Note: the PDK is modified. The flow below ran on IHP SG13G2 with a modified .lib file, in which the cells' delays, pin capacitances and power were randomly rescaled. The results are therefore not those of the original IHP SG13G2. The other PDK files (.lef, .gds, wire RC) are unchanged.

===== config.mk =====
export PLATFORM = ihp-sg13g2
export DESIGN_NAME = contador_vagas_param_flat
export DESIGN_NICKNAME = d
export VERILOG_FILES = /design/src/rtl/contador_vagas_param_if.sv /design/src/rtl/contador_vagas_param.sv /design/src/flat_wrapper.sv
export SDC_FILE = /design/constraint.sdc
export NUM_CORES = 1
export LEC_CHECK = 0
export ABC_CLOCK_PERIOD_IN_PS = 2700
export BUFFER_PORTS_ARGS = -buffer_cell sg13g2_buf_2
export CELL_PAD_IN_SITES_DETAIL_PLACEMENT = 1
export CELL_PAD_IN_SITES_GLOBAL_PLACEMENT = 1
export CORE_ASPECT_RATIO = 2
export CORE_MARGIN = 25
export CORE_UTILIZATION = 45
export CTS_CLUSTER_SIZE = 5
export DETAILED_ROUTE_END_ITERATION = 10
export GPL_ROUTABILITY_DRIVEN = 0
export HOLD_SLACK_MARGIN = 0.1
export LIB_FILES = /design/modified/sg13g2_stdcell_typ_1p20V_25C.lib
export PLACE_DENSITY_LB_ADDON = 0.1
export SYNTH_ARGS = -nofsm -noshare
export SYNTH_HDL_FRONTEND = slang
export SYNTH_SLANG_ARGS = --single-unit

===== constraint.sdc =====
create_clock -name clk -period 2.7 [get_ports clk]
set_input_delay 0.405 -clock clk [delete_from_list [all_inputs] [get_ports clk]]
set_output_delay 0.405 -clock clk [all_outputs]
set_load 0.05 [all_outputs]

===== src/rtl/contador_vagas_param_if.sv =====
// ----------------------------------------------------------------------------
// contador_vagas_param_if
// Bundle between the parking-spot sensors and the display/gate logic.
// The master drives the sensor side and reads the counts; the slave
// (contador_vagas_param) does the counting.
//
// Optional macro: VAGAS_RESERVA_EN adds reserva_i (reserved-spot mask).
//
// Signals:
//   vagas_i     [N_VAGAS] raw sensor bits, 1 = spot occupied (async to clk)
//   reserva_i   [N_VAGAS] reserved-spot mask, sync to clk (VAGAS_RESERVA_EN)
//   ocupadas_o  [W]       registered occupied-spot count
//   livres_o    [W]       registered free-spot count
//   lotado_o              lot full
//   vazio_o               lot empty
//   alteracao_o           one-cycle pulse on count change
//   estado_o    [N_VAGAS] debounced per-spot occupancy
// ----------------------------------------------------------------------------
interface contador_vagas_param_if #(
    parameter int N_VAGAS = 8
);
    localparam int W = $clog2(N_VAGAS + 1);

    logic [N_VAGAS-1:0] vagas_i;
`ifdef VAGAS_RESERVA_EN
    logic [N_VAGAS-1:0] reserva_i;
`endif
    logic [W-1:0]       ocupadas_o;
    logic [W-1:0]       livres_o;
    logic               lotado_o;
    logic               vazio_o;
    logic               alteracao_o;
    logic [N_VAGAS-1:0] estado_o;

`ifdef VAGAS_RESERVA_EN
    modport master (
        output vagas_i, reserva_i,
        input  ocupadas_o, livres_o, lotado_o, vazio_o, alteracao_o, estado_o
    );
    modport slave (
        input  vagas_i, reserva_i,
        output ocupadas_o, livres_o, lotado_o, vazio_o, alteracao_o, estado_o
    );
`else
    modport master (
        output vagas_i,
        input  ocupadas_o, livres_o, lotado_o, vazio_o, alteracao_o, estado_o
    );
    modport slave (
        input  vagas_i,
        output ocupadas_o, livres_o, lotado_o, vazio_o, alteracao_o, estado_o
    );
`endif
endinterface


===== src/rtl/contador_vagas_param.sv =====
// ----------------------------------------------------------------------------
// contador_vagas_param
// Clocked parking-spot counter. Each raw sensor is synchronised (2 flops),
// debounced by a per-channel two-state FSM, and the debounced occupancy is
// popcounted into registered occupied/free counts with full/empty flags and
// a one-cycle change strobe.
//
// Optional macro: VAGAS_RESERVA_EN -- when defined, bus.reserva_i marks
// reserved spots that count as occupied (no debounce, one-cycle latency);
// estado_o still shows only the debounced sensors.
//
// Ports:
//   clk    system clock, rising edge
//   rst_n  asynchronous active-low reset
//   bus    contador_vagas_param_if.slave (sensors in, counts/flags out)
// ----------------------------------------------------------------------------
module contador_vagas_param #(
    parameter int N_VAGAS      = 8,
    parameter int DEBOUNCE_CYC = 4
) (
    input  logic                         clk,
    input  logic                         rst_n,
    contador_vagas_param_if.slave        bus
);
    localparam int              W       = $clog2(N_VAGAS + 1);
    localparam logic [7:0]      CNT_MAX = 8'(DEBOUNCE_CYC - 1);
    localparam logic [W-1:0]    N_W     = W'(N_VAGAS);

    typedef enum logic {
        ESTAVEL  = 1'b0,
        CONTANDO = 1'b1
    } t_deb;

    logic [N_VAGAS-1:0] r_sync1;
    logic [N_VAGAS-1:0] r_sync2;
    logic [N_VAGAS-1:0] r_estado;
    t_deb               r_fsm [N_VAGAS];
    logic [7:0]         r_cnt [N_VAGAS];

    logic [W-1:0]       r_ocup;
    logic [W-1:0]       r_livres;
    logic               r_lotado;
    logic               r_vazio;
    logic               r_alt;

    logic [N_VAGAS-1:0] w_efetivo;
    logic [W-1:0]       w_ocup_next;

    function automatic logic [W-1:0] f_popcount(input logic [N_VAGAS-1:0] v);
        logic [W-1:0] s;
        s = '0;
        for (int i = 0; i < N_VAGAS; i++) begin
            s = s + W'(v[i]);
        end
        return s;
    endfunction

    // Synchroniser and per-channel debounce. The FSM spends one cycle in
    // ESTAVEL noticing the mismatch before counting, so a change seen on
    // sync commits DEBOUNCE_CYC+1 cycles later; any return to the current
    // state throws the partial count away.
    always_ff @(posedge clk or negedge rst_n) begin
        if (!rst_n) begin
            r_sync1  <= '0;
            r_sync2  <= '0;
            r_estado <= '0;
            for (int i = 0; i < N_VAGAS; i++) begin
                r_fsm[i] <= ESTAVEL;
                r_cnt[i] <= '0;
            end
        end else begin
            r_sync1 <= bus.vagas_i;
            r_sync2 <= r_sync1;
            for (int i = 0; i < N_VAGAS; i++) begin
                case (r_fsm[i])
                    ESTAVEL: begin
                        r_cnt[i] <= '0;
                        if (r_sync2[i] != r_estado[i]) begin
                            r_fsm[i] <= CONTANDO;
                        end
                    end
                    CONTANDO: begin
                        if (r_sync2[i] == r_estado[i]) begin
                            r_fsm[i] <= ESTAVEL;
                            r_cnt[i] <= '0;
                        end else if (r_cnt[i] == CNT_MAX) begin
                            r_estado[i] <= r_sync2[i];
                            r_fsm[i]    <= ESTAVEL;
                            r_cnt[i]    <= '0;
                        end else begin
                            r_cnt[i] <= r_cnt[i] + 8'd1;
                        end
                    end
                    default: begin
                        r_fsm[i] <= ESTAVEL;
                        r_cnt[i] <= '0;
                    end
                endcase
            end
        end
    end

`ifdef VAGAS_RESERVA_EN
    assign w_efetivo = r_estado | bus.reserva_i;
`else
    assign w_efetivo = r_estado;
`endif

    assign w_ocup_next = f_popcount(w_efetivo);

    // Counts and flags all come from the same next value, so occupied/free
    // and the flags are always mutually consistent.
    always_ff @(posedge clk or negedge rst_n) begin
        if (!rst_n) begin
            r_ocup   <= '0;
            r_livres <= N_W;
            r_lotado <= 1'b0;
            r_vazio  <= 1'b1;
            r_alt    <= 1'b0;
        end else begin
            r_ocup   <= w_ocup_next;
            r_livres <= N_W - w_ocup_next;
            r_lotado <= (w_ocup_next == N_W);
            r_vazio  <= (w_ocup_next == '0);
            r_alt    <= (w_ocup_next != r_ocup);
        end
    end

    assign bus.ocupadas_o  = r_ocup;
    assign bus.livres_o    = r_livres;
    assign bus.lotado_o    = r_lotado;
    assign bus.vazio_o     = r_vazio;
    assign bus.alteracao_o = r_alt;
    assign bus.estado_o    = r_estado;

endmodule

===== src/flat_wrapper.sv =====
// flat-port wrapper written by rule: the top's interface ports become plain ports
module contador_vagas_param_flat 
#(
    parameter int N_VAGAS      = 8,
    parameter int DEBOUNCE_CYC = 4
)
  (clk, rst_n, bus_vagas_i, bus_ocupadas_o, bus_livres_o, bus_lotado_o, bus_vazio_o, bus_alteracao_o, bus_estado_o);
  contador_vagas_param_if #(.N_VAGAS(N_VAGAS)) bus_i ();
  input  logic clk;
  input  logic rst_n;
  input wire logic [$bits(bus_i.vagas_i)-1:0] bus_vagas_i;
  output wire logic [$bits(bus_i.ocupadas_o)-1:0] bus_ocupadas_o;
  output wire logic [$bits(bus_i.livres_o)-1:0] bus_livres_o;
  output wire logic [$bits(bus_i.lotado_o)-1:0] bus_lotado_o;
  output wire logic [$bits(bus_i.vazio_o)-1:0] bus_vazio_o;
  output wire logic [$bits(bus_i.alteracao_o)-1:0] bus_alteracao_o;
  output wire logic [$bits(bus_i.estado_o)-1:0] bus_estado_o;
  assign bus_i.vagas_i = bus_vagas_i;
  assign bus_ocupadas_o = bus_i.ocupadas_o;
  assign bus_livres_o = bus_i.livres_o;
  assign bus_lotado_o = bus_i.lotado_o;
  assign bus_vazio_o = bus_i.vazio_o;
  assign bus_alteracao_o = bus_i.alteracao_o;
  assign bus_estado_o = bus_i.estado_o;
  contador_vagas_param #(.N_VAGAS(N_VAGAS), .DEBOUNCE_CYC(DEBOUNCE_CYC)) u_core (.clk(clk), .rst_n(rst_n), .bus(bus_i));
endmodule

===== ihp-sg13g2_excerpts/config.mk =====
# Excerpt of ihp-sg13g2/config.mk
# The design's config.mk overrides what is set with ?=.
export DONT_USE_CELLS += \
sg13g2_lgcp_1 \
sg13g2_sighold \
sg13g2_slgcp_1 \
sg13g2_dfrbp_2
export CORE_MARGIN ?= 17.5
export PLACE_DENSITY ?= 0.65
export MIN_ROUTING_LAYER    ?= Metal2
export MAX_ROUTING_LAYER    ?= Metal5

===== ihp-sg13g2_excerpts/tech.lef =====
# Excerpt of ihp-sg13g2/lef/sg13g2_tech.lef
LAYER Metal1
  TYPE ROUTING ;
  DIRECTION HORIZONTAL ;
  PITCH 0.42 ;
  WIDTH 0.16 ;
END Metal1
LAYER Metal2
  TYPE ROUTING ;
  DIRECTION VERTICAL ;
  PITCH 0.48 ;
  WIDTH 0.20 ;
END Metal2
LAYER Metal3
  TYPE ROUTING ;
  DIRECTION HORIZONTAL ;
  PITCH 0.42 ;
  WIDTH 0.20 ;
END Metal3
LAYER Metal4
  TYPE ROUTING ;
  DIRECTION VERTICAL ;
  PITCH 0.48 ;
  WIDTH 0.20 ;
END Metal4
LAYER Metal5
  TYPE ROUTING ;
  DIRECTION HORIZONTAL ;
  PITCH 0.42 ;
  WIDTH 0.20 ;
END Metal5
# Excerpt of ihp-sg13g2/lef/sg13g2_stdcell.lef
SITE CoreSite
  CLASS CORE ;
  SIZE 0.48 BY 3.78 ;
END CoreSite

===== ihp-sg13g2_excerpts/setRC.tcl =====
# Excerpt of ihp-sg13g2/setRC.tcl
# Resistance in kohm and capacitance in pF, per um of wire. Final timing uses extracted values instead.
set_layer_rc -layer Metal2 -resistance 2.53519E-03 -capacitance 1.69121E-04
set_layer_rc -layer Metal3 -resistance 1.54329E-03 -capacitance 1.82832E-04
set_layer_rc -layer Metal4 -resistance 6.31424E-04 -capacitance 1.66454E-04
set_layer_rc -layer Metal5 -resistance 6.84051E-04 -capacitance 8.57431E-05
set_wire_rc -signal -resistance 2.07259E-03 -capacitance 1.73072E-04
set_wire_rc -clock -resistance 2.48603E-03 -capacitance 1.44812E-04

===== ihp-sg13g2_excerpts/modified/cells.lib =====
/* modified .lib: these are not the original PDK's values */
/* Excerpt of the modified library that the flow read. It holds, for a selection of cell families,
   the type with the most total area after synthesis of the first run. It also covers part of the
   worst setup path after synthesis of the first run. Delay tables are given for some arcs of that
   path, cut to the rows and columns near its slews and loads. Of an arc's conditions, only those
   that set its delay on the path are kept. The other tables are samples, cut to their first index
   points. Everything else is left out. */
/* /design/modified/sg13g2_stdcell_typ_1p20V_25C.lib (modified) */
library (sg13g2_stdcell_typ_1p20V_25C) {
  delay_model : table_lookup;
  capacitive_load_unit (1,pf);
  leakage_power_unit : "1pW";
  time_unit : "1ns";
  voltage_unit : "1V";
  nom_voltage : 1.2;
  power_lut_template (POWER_7x7ds1) {
    variable_1 : input_transition_time;
    variable_2 : total_output_net_capacitance;
  }
  lu_table_template (TIMING_DELAY_7x7ds1) {
    variable_1 : input_net_transition;
    variable_2 : total_output_net_capacitance;
  }
  power_lut_template (passive_POWER_7x1ds1) {
    variable_1 : input_transition_time;
  }
  cell (sg13g2_a21oi_1) {
    area : 9.072;
    cell_leakage_power : 90.4368;
    pin (Y) {
      direction : "output";
      function : "!((A1*A2)+B1)";
      max_capacitance : 0.3;
    }
    pin (A1) {
      direction : "input";
      capacitance : 0.00232072;
    }
    pin (A2) {
      direction : "input";
      capacitance : 0.00234811;
    }
    pin (B1) {
      direction : "input";
      capacitance : 0.00221628;
    }
  }
  cell (sg13g2_a221oi_1) {
    area : 14.5152;
    pin (Y) {
      direction : "output";
      function : "!((A1*A2)+(B1*B2)+C1)";
      max_capacitance : 0.3;
      timing () {
        related_pin : "B1";
        timing_sense : negative_unate;
        timing_type : combinational;
        when : "(A1 * !A2 * B2 * !C1)";
        cell_fall (TIMING_DELAY_7x7ds1) {
          index_1 ("0.0966, 0.174, 0.3294");
          index_2 ("0.001, 0.0234");
          values ( \
            "0.0687393, 0.162752", \
            "0.0866058, 0.195996", \
            "0.111491, 0.248956" \
          );
        }
      }
    }
    pin (A1) {
      direction : "input";
      capacitance : 0.00228424;
    }
    pin (A2) {
      direction : "input";
      capacitance : 0.0023119;
    }
    pin (B1) {
      direction : "input";
      capacitance : 0.00225189;
    }
    pin (B2) {
      direction : "input";
      capacitance : 0.00232585;
    }
    pin (C1) {
      direction : "input";
      capacitance : 0.00219904;
    }
  }
  cell (sg13g2_and3_1) {
    area : 12.7008;
    cell_leakage_power : 90.9304;
    pin (X) {
      direction : "output";
      function : "(A*B*C)";
      max_capacitance : 0.3;
      timing () {
        related_pin : "A";
        timing_sense : positive_unate;
        timing_type : combinational;
        cell_rise (TIMING_DELAY_7x7ds1) {
          index_1 ("0.0186, 0.0966, 0.174");
          index_2 ("0.001, 0.0234");
          values ( \
            "0.0494452, 0.0910294", \
            "0.066935, 0.1088", \
            "0.079667, 0.122376" \
          );
        }
      }
    }
    pin (A) {
      direction : "input";
      capacitance : 0.00174965;
    }
    pin (B) {
      direction : "input";
      capacitance : 0.00173494;
    }
    pin (C) {
      direction : "input";
      capacitance : 0.00174051;
    }
  }
  cell (sg13g2_buf_1) {
    area : 7.2576;
    cell_leakage_power : 111.42;
    pin (X) {
      direction : "output";
      function : "A";
      max_capacitance : 0.3;
      timing () {
        related_pin : "A";
        timing_sense : positive_unate;
        timing_type : combinational;
        cell_fall (TIMING_DELAY_7x7ds1) {
          index_1 ("0.0186, 0.0966");
          index_2 ("0.001, 0.0234");
          values ( \
            "0.0268761, 0.0550244", \
            "0.0435955, 0.0724894" \
          );
        }
      }
    }
    pin (A) {
      direction : "input";
      capacitance : 0.00196915;
    }
  }
  cell (sg13g2_dfrbpq_1) {
    area : 48.9888;
    cell_leakage_power : 357.361;
    pin (Q) {
      direction : "output";
      function : "IQ";
      max_capacitance : 0.3;
      timing () {
        related_pin : "CLK";
        timing_sense : non_unate;
        timing_type : rising_edge;
        cell_rise (TIMING_DELAY_7x7ds1) {
          index_1 ("0.0186, 0.0966");
          index_2 ("0.039, 0.0648, 0.108");
          values ( \
            "0.233087, 0.296333, 0.40153", \
            "0.266758, 0.329688, 0.434955" \
          );
        }
      }
    }
    pin (CLK) {
      direction : "input";
      capacitance : 0.00227114;
      internal_power () {
        rise_power (passive_POWER_7x1ds1) {
          index_1 ("0.0186, 0.0966, 0.174");
          values ( \
            "0.00961072, 0.00927463, 0.0092976" \
          );
        }
      }
    }
    pin (D) {
      direction : "input";
      capacitance : 0.00116409;
    }
    pin (RESET_B) {
      direction : "input";
      capacitance : 0.00417106;
    }
    ff (IQ,IQN) {
      clear : "RESET_B'";
      clocked_on : "CLK";
      next_state : "D";
    }
  }
  cell (sg13g2_inv_1) {
    area : 5.4432;
    cell_leakage_power : 44.7323;
    pin (Y) {
      direction : "output";
      function : "!(A)";
      max_capacitance : 0.3;
      timing () {
        related_pin : "A";
        timing_sense : negative_unate;
        timing_type : combinational;
        cell_rise (TIMING_DELAY_7x7ds1) {
          index_1 ("0.0186, 0.0966");
          index_2 ("0.001, 0.0234, 0.039");
          values ( \
            "0.0117219, 0.0483912, 0.0730381", \
            "0.022705, 0.072606, 0.0982349" \
          );
        }
      }
    }
    pin (A) {
      direction : "input";
      capacitance : 0.00255203;
    }
  }
  cell (sg13g2_mux2_1) {
    area : 18.144;
    cell_leakage_power : 206.925;
    pin (X) {
      direction : "output";
      function : "(!S*A0)+(S*A1)";
      max_capacitance : 0.3;
      timing () {
        related_pin : "S";
        timing_sense : negative_unate;
        timing_type : combinational;
        when : "(A0 * !A1)";
        cell_fall (TIMING_DELAY_7x7ds1) {
          index_1 ("0.0186, 0.0966, 0.174");
          index_2 ("0.001, 0.0234");
          values ( \
            "0.0845503, 0.124857", \
            "0.104915, 0.145178", \
            "0.117892, 0.158083" \
          );
        }
      }
    }
    pin (A0) {
      direction : "input";
      capacitance : 0.00236347;
    }
    pin (A1) {
      direction : "input";
      capacitance : 0.00245192;
    }
    pin (S) {
      direction : "input";
      capacitance : 0.00429276;
    }
  }
  cell (sg13g2_nand2_1) {
    area : 7.2576;
    cell_leakage_power : 88.5577;
    pin (Y) {
      direction : "output";
      function : "!(A*B)";
      max_capacitance : 0.3;
      timing () {
        related_pin : "A";
        timing_sense : negative_unate;
        timing_type : combinational;
        cell_rise (TIMING_DELAY_7x7ds1) {
          index_1 ("0.0186, 0.0966");
          index_2 ("0.001, 0.0234");
          values ( \
            "0.0204462, 0.0781743", \
            "0.039335, 0.116562" \
          );
        }
      }
    }
    pin (A) {
      direction : "input";
      capacitance : 0.00251076;
    }
    pin (B) {
      direction : "input";
      capacitance : 0.00259096;
    }
  }
  cell (sg13g2_nor2_1) {
    area : 7.2576;
    cell_leakage_power : 89.5574;
    pin (Y) {
      direction : "output";
      function : "!(A+B)";
      max_capacitance : 0.3;
      timing () {
        related_pin : "A";
        timing_sense : negative_unate;
        timing_type : combinational;
        cell_rise (TIMING_DELAY_7x7ds1) {
          index_1 ("0.0186, 0.0966, 0.174");
          index_2 ("0.001, 0.0234, 0.039");
          values ( \
            "0.029783, 0.122771, 0.186514", \
            "0.0465835, 0.144868, 0.208826", \
            "0.0557123, 0.164149, 0.228922" \
          );
        }
      }
      internal_power () {
        related_pin : "B";
        rise_power (POWER_7x7ds1) {
          index_1 ("0.0186, 0.0966");
          index_2 ("0.001, 0.0234");
          values ( \
            "0.00107351, 0.00127431", \
            "0.00103342, 0.00115258" \
          );
        }
      }
    }
    pin (A) {
      direction : "input";
      capacitance : 0.00228051;
    }
    pin (B) {
      direction : "input";
      capacitance : 0.00218929;
    }
  }
  cell (sg13g2_o21ai_1) {
    area : 9.072;
    cell_leakage_power : 155.767;
    pin (Y) {
      direction : "output";
      function : "!((A1+A2)*B1)";
      max_capacitance : 0.3;
      timing () {
        related_pin : "A1";
        timing_sense : negative_unate;
        timing_type : combinational;
        cell_rise (TIMING_DELAY_7x7ds1) {
          index_1 ("0.0186, 0.0966");
          index_2 ("0.001, 0.0234");
          values ( \
            "0.0380997, 0.127467", \
            "0.0543485, 0.145938" \
          );
        }
      }
    }
    pin (A1) {
      direction : "input";
      capacitance : 0.00300068;
    }
    pin (A2) {
      direction : "input";
      capacitance : 0.00297313;
    }
    pin (B1) {
      direction : "input";
      capacitance : 0.00285657;
    }
  }
  cell (sg13g2_or2_1) {
    area : 9.072;
    pin (X) {
      direction : "output";
      function : "(A+B)";
      max_capacitance : 0.3;
      timing () {
        related_pin : "B";
        timing_sense : positive_unate;
        timing_type : combinational;
        cell_fall (TIMING_DELAY_7x7ds1) {
          index_1 ("0.0186, 0.0966");
          index_2 ("0.001, 0.0234");
          values ( \
            "0.0799952, 0.140239", \
            "0.109719, 0.170768" \
          );
        }
      }
    }
    pin (A) {
      direction : "input";
      capacitance : 0.00222187;
    }
    pin (B) {
      direction : "input";
      capacitance : 0.00206741;
    }
  }
  cell (sg13g2_or4_1) {
    area : 14.5152;
    cell_leakage_power : 75.7065;
    pin (X) {
      direction : "output";
      function : "(A+B+C+D)";
      max_capacitance : 0.3;
    }
    pin (A) {
      direction : "input";
      capacitance : 0.00232906;
    }
    pin (B) {
      direction : "input";
      capacitance : 0.00224744;
    }
    pin (C) {
      direction : "input";
      capacitance : 0.00221795;
    }
    pin (D) {
      direction : "input";
      capacitance : 0.00214406;
    }
  }
  cell (sg13g2_xnor2_1) {
    area : 14.5152;
    cell_leakage_power : 138.285;
    pin (Y) {
      direction : "output";
      function : "!(A^B)";
      max_capacitance : 0.3;
      timing () {
        related_pin : "B";
        timing_sense : non_unate;
        timing_type : combinational;
        cell_rise (TIMING_DELAY_7x7ds1) {
          index_1 ("0.0186, 0.0966");
          index_2 ("0.001, 0.0234, 0.039");
          values ( \
            "0.044783, 0.1712, 0.256721", \
            "0.0716671, 0.205412, 0.291209" \
          );
        }
      }
      internal_power () {
        related_pin : "B";
        rise_power (POWER_7x7ds1) {
          index_1 ("0.0186, 0.0966");
          index_2 ("0.001, 0.0234");
          values ( \
            "0.00692055, 0.00689179", \
            "0.0066272, 0.00676435" \
          );
        }
      }
    }
    pin (A) {
      direction : "input";
      capacitance : 0.00584666;
    }
    pin (B) {
      direction : "input";
      capacitance : 0.00529184;
    }
  }
}

(results with the modified .lib)
---- Word-level counts from Yosys, hierarchy flattened ----
Cells that the tools add are included.
storage, ports and cells
  output and inout bits ................... 19
  memory bits (read-only) ................. 0
  input port bits ......................... 10
  flip-flop bits (word level) ............. 107
  memories ................................ 0
  logic and storage cells ................. 154
  latch bits .............................. 0
  memory bits (writable) .................. 0
operators by class
  multipliers ............................. 0
  add/sub/neg operators ................... 16
  equality and inequality tests ........... 26
  bitwise gates (word level) .............. 16
  magnitude comparators ................... 0
  div/mod/pow operators ................... 0
  mux-type cells .......................... 56
  shift operators ......................... 0
  reductions and logical operators ........ 9
operators with widths
  operator                                                          number
  8-bit two-way mux                                                 16
  8-bit one-hot mux with 2 select lines                             8
  8-bit by 1-bit adder with 8-bit output (second input constant)    8
  8-bit by 2-bit == test with 1-bit output (second input constant)  8
  4-bit by 1-bit adder with 4-bit output                            6
  1-bit two-way mux                                                 24
  3-bit AND reduction                                               8
  1-bit inverter                                                    16
  1-bit one-hot mux with 2 select lines                             8
  1-bit == test                                                     8
  1-bit inequality test                                             8
  4-bit == test (second input constant)                             1
  4-bit zero test                                                   1
  4-bit inequality test                                             1
  4-bit subtractor (first input constant)                           1
  1-bit by 1-bit adder with 2-bit output                            1

---- Depth between registers and ports, before layout ----
Gate-level depths: netlist of the first run.
  depth in word-level cells ............... 8
  mapped depth ............................ 11
  mapped depth without buffers ............ 8

---- Worst setup path after synthesis of the first run ----
No wires, ideal clock.
  path type ............................... flip-flop to flip-flop
  from .................................... register u_core.r_estado[4], in the netlist u_core.bus.estado_o[4]
  to ...................................... register u_core.r_alt, in the netlist u_core.bus.alteracao_o
  cell stages (with the launch flop) ...... 11
  slack ................................... 1.435 ns
  buffers on the path ..................... 2
  clock period less this slack ............ 1.265 ns
  data required time ...................... 2.596 ns
  arrival ................................. 1.161 ns
  setup time .............................. 0.104 ns
  cells stage by stage .................... dfrbpq_1 -> buf_2 -> xnor2_1 -> a221oi_1 -> or4_1 -> mux2_1 -> or2_1 -> buf_1 -> xor2_1 -> mux2_1 -> o21ai_1
on the way
  longest elaborated chain between the ends .. 5
RTL lines
  what                                                  line                         text
  start: declaration                                    contador_vagas_param.sv:36   logic [N_VAGAS-1:0] r_estado;
  start signal: indexed assignment                      contador_vagas_param.sv:87   r_estado[i] <= r_sync2[i];
  4-bit by 1-bit adder with 4-bit output (4 in series)  contador_vagas_param.sv:53   s = s + W'(v[i]);
  4-bit inequality test                                 contador_vagas_param.sv:125  r_alt <= (w_ocup_next != r_ocup);
  end signal: assignment                                contador_vagas_param.sv:125
  end: declaration                                      contador_vagas_param.sv:44   logic r_alt;
No other way between the ends.
A chain may end at the register's enable or synchronous reset.

---- Final worst setup path of the first run ----
  from .................................... register u_core.r_estado[7], in the netlist u_core.bus.estado_o[7]
  to ...................................... register u_core.r_alt, in the netlist u_core.bus.alteracao_o
on the way
  longest elaborated chain between the ends .. 2
RTL lines
  what                                    line
  4-bit by 1-bit adder with 4-bit output  contador_vagas_param.sv:53
  4-bit inequality test                   contador_vagas_param.sv:125
No other way between the ends.

---- Cells and area after synthesis of the first run, for the excerpt's cell types ----
cells by type
  cell              number  area of all instances (um2)
  dfrbpq_1          104     5,094.8
  xnor2_1           49      711.2
  nor2_1            90      653.2
  buf_1             27      196.0
  nand2_1           27      196.0
  inv_1             27      147.0
  and3_1            10      127.0
  o21ai_1           14      127.0
  a21oi_1           13      117.9
  mux2_1            5       90.7
  or4_1             2       29.0
  or2_1             2       18.1
  a221oi_1          1       14.5
  other types (15)  115     1,253.7
  total             486     8,776.2

---- Cell delays on the worst setup path before layout of the first run ----
No wires, ideal clock.
launch
  path type ............................... flip-flop to flip-flop
  clock arrival at the launching flip-flop .. 0.0000 ns
arc by arc
  cell      arc       edges         input slew (ns)  load (pF)  arc delay (ns)
  dfrbpq_1  CLK to Q  rise to rise  0.0000           0.0523     0.2577
  buf_2     A to X    rise to rise  0.1927           0.0276     0.0839
  xnor2_1   B to Y    rise to rise  0.0364           0.0142     0.1262
  a221oi_1  B1 to Y   rise to fall  0.1394           0.0020     0.0834
  or4_1     D to X    fall to fall  0.0649           0.0023     0.1499
  mux2_1    A0 to X   fall to fall  0.0372           0.0063     0.0747
  or2_1     B to X    fall to fall  0.0277           0.0019     0.0860
  buf_1     A to X    fall to fall  0.0235           0.0202     0.0521
  xor2_1    B to X    fall to rise  0.0360           0.0087     0.0970
  mux2_1    S to X    rise to fall  0.1085           0.0029     0.1104
  o21ai_1   A1 to Y   fall to rise  0.0214           0.0012     0.0393
at the end point
  arrival ................................. 1.1607 ns
  data required time ...................... 2.5959 ns
  slack ................................... 1.4352 ns

(results with the modified .lib)
==> results of run 1 <==
-- worst max-delay path, delay by kind of cell (launching register included) --
kind | cells | cell delay (ns)
AO/OA/AOI/OAI | 2 | 0.12
AND/OR/NAND/NOR | 3 | 0.32
XOR/XNOR | 3 | 0.53
flip-flops | 1 | 0.20
-- logic make-up (layout without fill, tap and decap cells) --
logic type                Yosys count  count (layout)  share of synthesized area
and+or+nand+nor                   218             218                      0.213
DFF                               104             104                      0.581
xor gates and xnor gates           69              69                      0.114
buffers and inverters              57             107                     0.0455
AOI/OAI and AO/OA                  33              33                     0.0368
muxes                               5               5                     0.0103
-- power breakdown --
group	switching (mW)	internal, mW
registers	0.105	2.14
clock network	0.389	0.525
logic	0.693	0.298
total	1.19	2.96
-- sequential cells by signal, indices dropped and copies added, names as in the netlist --
signal / flops
u_core.bus.lotado_o: 1
u_core.bus.ocupadas_o: 3
u_core.bus.livres_o: 3
u_core.r_cnt: 64
u_core.r_sync2: 8
u_core.r_sync1: 8
u_core.bus.alteracao_o: 1
u_core.r_fsm: 8
u_core.bus.estado_o: 8
-- area by class of cell --
| class | instances | area, um^2 | share of cell area |
|---|---|---|---|
| Sequential cell | 104 | 5090 | 0.520 |
| Multi-Input combinational cell | 325 | 3280 | 0.335 |
| Clock buffer | 25 | 822 | 0.0839 |
| Timing Repair Buffer | 55 | 450 | 0.0459 |
| Inverter | 27 | 147 | 0.0150 |
-- layer usage --
metal   vias to the layer above  part of all wire  wire [um]  track usage
Metal1                     1758                 -          -            -
Metal2                     1387              0.61       7970        0.146
Metal3                       18              0.38       4920       0.0711
Metal4                        0             0.013        164            0
Metal5                        -                 0          0            0
-- final timing paths --
| path | start | cells after the start | end |
|---|---|---|---|
| max reg2reg | u_core.bus.estado_o[7] | 8 | u_core.bus.alteracao_o |
| min in group asynchronous | rst_n | 1 | u_core.r_cnt[7] |
| max | u_core.bus.estado_o[7] | 8 | u_core.bus.alteracao_o |
| min reg2reg | u_core.r_sync1[7] | 0 | u_core.r_sync2[7] |
| min | u_core.r_sync1[7] | 0 | u_core.r_sync2[7] |
| max in group asynchronous | rst_n | 6 | u_core.r_cnt[11] |
-- metrics by stage --
step	instances	hold slack, ns	cell area, um^2
global placement	511	0.161	8970
floorplan	486	0.160	8780
detailed placement	511	0.161	8970
CTS	536	0.160	9800
global route	536	0.162	9800
finish	536	0.163	9800
-- placed cells by master (no fill, tap or decap), types with 14 or more instances in the layout --
cell,instances
xor2_1,20
o21ai_1,14
buf_16,16
nand2_1,27
dfrbpq_1,104
nor2_1,90
xnor2_1,49
inv_1,27
buf_2,36
buf_1,27
nor3_1,21
==> run_results.csv, run 1 <==
group,metric,value,unit
outcome,status,"finished with violations",
outcome,violations,"max-fanout violations",
placement,io_buffers,28,
layout,area_delta_synth_final,11.6,%
timing,drv_fanout,1,
route,wl_per_cell,24.4,um
floorplan,die_y,248,um
route,num_vias,3163,
cts,cts_hold_buf,0,
route,routed_wirelength,13100,um
synthesis,netlist_area,0.00878,mm^2
layout,drive_above_1_share,0.103,
synthesis,synth_ff_type,"dfrbpq_1",
setup_path,end_kind,"flip-flop",
cts,cts.sinks,104,
placement,dp_hpwl,10100,um
synthesis,synth_common_cells,"104 x dfrbpq_1, 90 x nor2_1, 49 x xnor2_1",
run,maxCapViolations,0,
timing,setup_ws,1.43,ns
floorplan,io_pins,29,
setup_path,ff2ff_setup_slack,1.43,ns
global_routing,grt_pass1_wl,21700,um
synthesis,ys_ff_latch,104,
floorplan,initial_core_util,0.465,
setup_path,cp_max_fo,5,
setup_path,crit_top_cell,"xnor2_1",
timing,setup_violations,0,
setup_path,crit_chain,"xnor2_1, xnor2_1, xor2_1, a21oi_2, nor4_2, or4_1, nand3_1, o21ai_1",
synthesis,yosysSeqAreaShare,0.581,
route,drc,0,
synthesis,synth_largest_area_cell,"dfrbpq_1",
cts,clock-root-buffer,"buf_8",
setup_path,required,2.72,ns
setup_path,slowest_stage,"xor2_1",
synthesis,synth_area_per_cell,18.1,um^2
global_routing,grt_use_total,0.0523,
timing,slew_violations,0,
route,drtAntennaViolNets,0,
cts,insertion_delay,0.13,ns
synthesis,ys_types,28,
cts,cts_resized,0,
synthesis,netlist_instances,486,
placement,dp_worst_setup_slack,1.44,ns
global_routing,antenna_found_initial,0,
floorplan,die_w,149,um
timing,fin_crit,1.27,ns
layout,final_nets,540,
global_routing,grt_pass1_vias,3315,
setup_path,max_stage_delay,0.24,ns
setup_path,arrival,1.29,ns
floorplan,rows,51,
route,first_pass_iters,4,
global_routing,grt_start_max_net_pins,17,
power_and_ir_drop,power.leakage,594,nW
timing,finalClockSkew,0.00355,ns
timing,period_share,0.470,
power_and_ir_drop,powerDensity,424,mW/mm^2
cts,cts_setup_buffers,0,
synthesis,yosysMostFrequentCell,"dfrbpq_1",
route,avgViaCountPerCell,5.90,
timing,hold_viol_final,0,
cts,cts.path.max_buffers,2,
global_routing,overflow,0,
power_and_ir_drop,p_total,4.15,mW
setup_path,critPathKind,"reg -> reg",
cts,cts_buffers,17,
synthesis,yosysTopAreaCellShare,0.581,
setup_path,startpoint_type,"flip-flop",
cts,htree_num_levels,4,
layout,antenna_cells,0,
cts,cts_tree,"built",
timing,slew_headroom,0.897,
timing,fmax,0.788,GHz
layout,fillerInstances,1226,
synthesis,yosys_warnings,1,
floorplan,core,0.0189,mm^2
synthesis,synth_nets,496,
power_and_ir_drop,peakVddDrop,5.18,mV
timing,tns,0,ns
timing,tightest_slew,0.259,ns
floorplan,dieArea,0.0368,mm^2
layout,fin_util,0.519,
cts,clk_pin_slew_worst_paths,0.01,ns
timing,rsz0062_at_grt,"false",
route,drtIter0Drc,142,
hold_path,hp-class,"reg -> reg",
floorplan,tap_cells,0,
synthesis,synthTopCellsByArea,"dfrbpq_1 58%, xnor2_1 8.1%, nor2_1 7.4%",
Power figures use the tool's default switching activity.
==> run 2, diff against run 1 <==
Settings changed: ABC_AREA from default to 1, ABC_CLOCK_PERIOD_IN_PS 2700 to 1200.
Clock period 2.7 ns to 1.2 ns, I/O delays scaled along.
(results with the modified .lib)
==> run_results.csv, run 2 <==
group,metric,value,unit
cts,clock-root-buffer,"buf_8",
cts,cts_resized,0,
outcome,violations,"max-fanout violations",
route,drtAntennaViolNets,0,
cts,cts_setup_buffers,0,
synthesis,yosysSeqAreaShare,0.617,
synthesis,synth_ff_type,"dfrbpq_1",
timing,tns,0,ns
timing,tightest_slew,0.183,ns
route,wl_per_cell,22.4,um
power_and_ir_drop,peakVddDrop,16.7,mV
cts,cts.sinks,104,
setup_path,reg2reg_depth,15,
synthesis,yosysTopAreaCellShare,0.617,
global_routing,grt_use_total,0.0526,
floorplan,io_pins,29,
synthesis,yosys_warnings,1,
timing,setup_violations,0,
layout,fin_util,0.533,
layout,top_register,"u_core.r_cnt",
timing,finalClockSkew,0.00745,ns
setup_path,reg2reg_from,"u_core.bus.estado_o[0]",
route,drc,0,
layout,drive_above_1_share,0.144,
setup_path,critPathKind,"reg -> reg",
timing,drv_fanout,1,
route,routed_wirelength,12800,um
layout,fillerInstances,1189,
timing,hold_viol_final,0,
floorplan,dieArea,0.0352,mm^2
timing,fin_crit,1.05,ns
run,maxCapViolations,0,
setup_path,critPathTopFamily,"simple AND/OR/NAND/NOR gates",
timing,period_share,0.873,
placement,io_buffers,28,
route,drtIter0Drc,126,
synthesis,yosysMostFrequentCell,"nor2_1",
timing,slew_violations,0,
setup_path,cp_max_fo,4,
synthesis,ys_ff_latch,104,
synthesis,synthTopCellsByArea,"dfrbpq_1 62%, nor2_1 9.2%, inv_1 5.5%",
synthesis,netlist_instances,495,
global_routing,grt_pass1_vias,3445,
setup_path,max_stage_delay,0.18,ns
floorplan,rows,50,
setup_path,slowest_stage,"dfrbpq_1",
synthesis,netlist_area,0.00825,mm^2
layout,final_cell_mix,"105 x nor2_1, 104 x dfrbpq_1, 83 x inv_1",
placement,dp_hpwl,10000,um
synthesis,synth_nets,505,
setup_path,crit_top_cell,"nor2_2",
floorplan,initial_core_util,0.459,
cts,cts.path.max_buffers,2,
layout,largest_reg_flops,64,
timing,rsz0062_at_grt,"false",
hold_path,hp-start,"u_core.r_sync1[1]",
layout,area_delta_synth_final,15.9,%
timing,slew_headroom,0.927,
global_routing,antenna_found_initial,0,
power_and_ir_drop,powerDensity,923,mW/mm^2
cts,insertion_delay,0.13,ns
route,first_pass_iters,4,
global_routing,overflow,0,
hold_path,whs_path_depth,0,
outcome,status,"finished with violations",
setup_path,r2r_end,"u_core.bus.livres_o[2]",
global_routing,grt_start_max_net_pins,17,
synthesis,synth_area_per_cell,16.7,um^2
hold_path,hold_end,"u_core.r_sync2[1]",
cts,clk_pin_slew_worst_paths,0.01,ns
synthesis,ys_types,20,
floorplan,core,0.0180,mm^2
cts,htree_num_levels,4,
timing,fmax,0.955,GHz
setup_path,required,1.21,ns
setup_path,ff2ff_setup_slack,0.15,ns
cts,cts_tree,"built",
floorplan,tap_cells,0,
setup_path,arrival,1.06,ns
route,num_vias,3209,
setup_path,end_kind,"flip-flop",
cts,cts_buffers,17,
synthesis,synth_largest_area_cell,"dfrbpq_1",
layout,layout_commonest_cell,"nor2_1",
power_and_ir_drop,power.leakage,543,nW
route,avgViaCountPerCell,5.62,
synthesis,synth_common_cells,"105 x nor2_1, 104 x dfrbpq_1, 83 x inv_1",
layout,final_nets,575,
layout,antenna_cells,0,
setup_path,critPathBufInv,1,
global_routing,grt_pass1_wl,21200,um
hold_path,hp-class,"reg -> reg",
floorplan,die_w,146,um
setup_path,crit_chain,"nor2_2, nor2_2, nor2_2, nor3_2, nor3_2, nor2_1, nor2_2, nor2_2, nor2b_2, o21ai_1, inv_1, nor2_2, nor2_1, nor2_2, xor2_1",
setup_path,startpoint_type,"flip-flop",
floorplan,die_y,242,um
## run 2: metal layers
metal	global-route usage	vias up	wire [um]
Metal4	0.000654	0	208
Metal1	-	1783	-
Metal5	0	-	0
Metal3	0.0714	26	4860
Metal2	0.148	1400	7700
## run 2: where the power goes
| part | internal [mW] | switching, mW |
|---|---|---|
| registers | 4.79 | 0.174 |
| clock network | 1.18 | 0.858 |
| logic | 0.428 | 1.40 |
| total | 6.40 | 2.43 |
## run 2: worst max-delay path by stage
stage / to / cells past startpoint / startpoint / slack, ns
floorplan: u_core.bus.alteracao_o / 19 / u_core.bus.estado_o[0] / 0.11
global placement: u_core.bus.alteracao_o / 19 / u_core.bus.estado_o[1] / 0.21
detailed placement: u_core.bus.livres_o[2] / 17 / u_core.bus.estado_o[0] / 0.14
CTS: u_core.bus.livres_o[2] / 15 / u_core.bus.estado_o[0] / 0.13
global route: u_core.bus.livres_o[3] / 17 / u_core.bus.estado_o[0] / 0.04
finish: u_core.bus.livres_o[2] / 15 / u_core.bus.estado_o[0] / 0.15
## run 2: cell type report
class	count	area, um^2	area share
flip-flops and latches	104	5090	0.532
multi-input cells	303	2670	0.279
clock buffers	25	822	0.0859
repair buffers	54	515	0.0538
inverters	85	466	0.0487
## run 2: per-stage QoR
stage / power, mW / std cells / area (um^2) / setup WS, ns / hold slack, ns
3_3_place_gp: 6.76 / 538 / 8620 / 0.207 / 0.161
4_1_cts: 8.94 / 569 / 9540 / 0.134 / 0.100
2_1_floorplan: 6.25 / 495 / 8250 / 0.107 / 0.160
5_1_grt: 9.31 / 571 / 9570 / 0.0390 / 0.166
6_report: 8.83 / 571 / 9570 / 0.153 / 0.164
3_5_place_dp: 6.85 / 538 / 8620 / 0.143 / 0.161
## run 2: timing repair
item | 4_1_cts | 5_1_grt
setup endpoints to repair | 0 | 0
hold buffers | 6 | 2
endpoints found under the hold margin | 6 | 2
## run 2: logic make-up after synthesis
group | share of synthesized area
AO/OA/AOI/OAI | 0.0385
AND/OR/NAND/NOR | 0.266
flip-flops | 0.617
XOR/XNOR | 0.0193
buffers and inverters | 0.0591
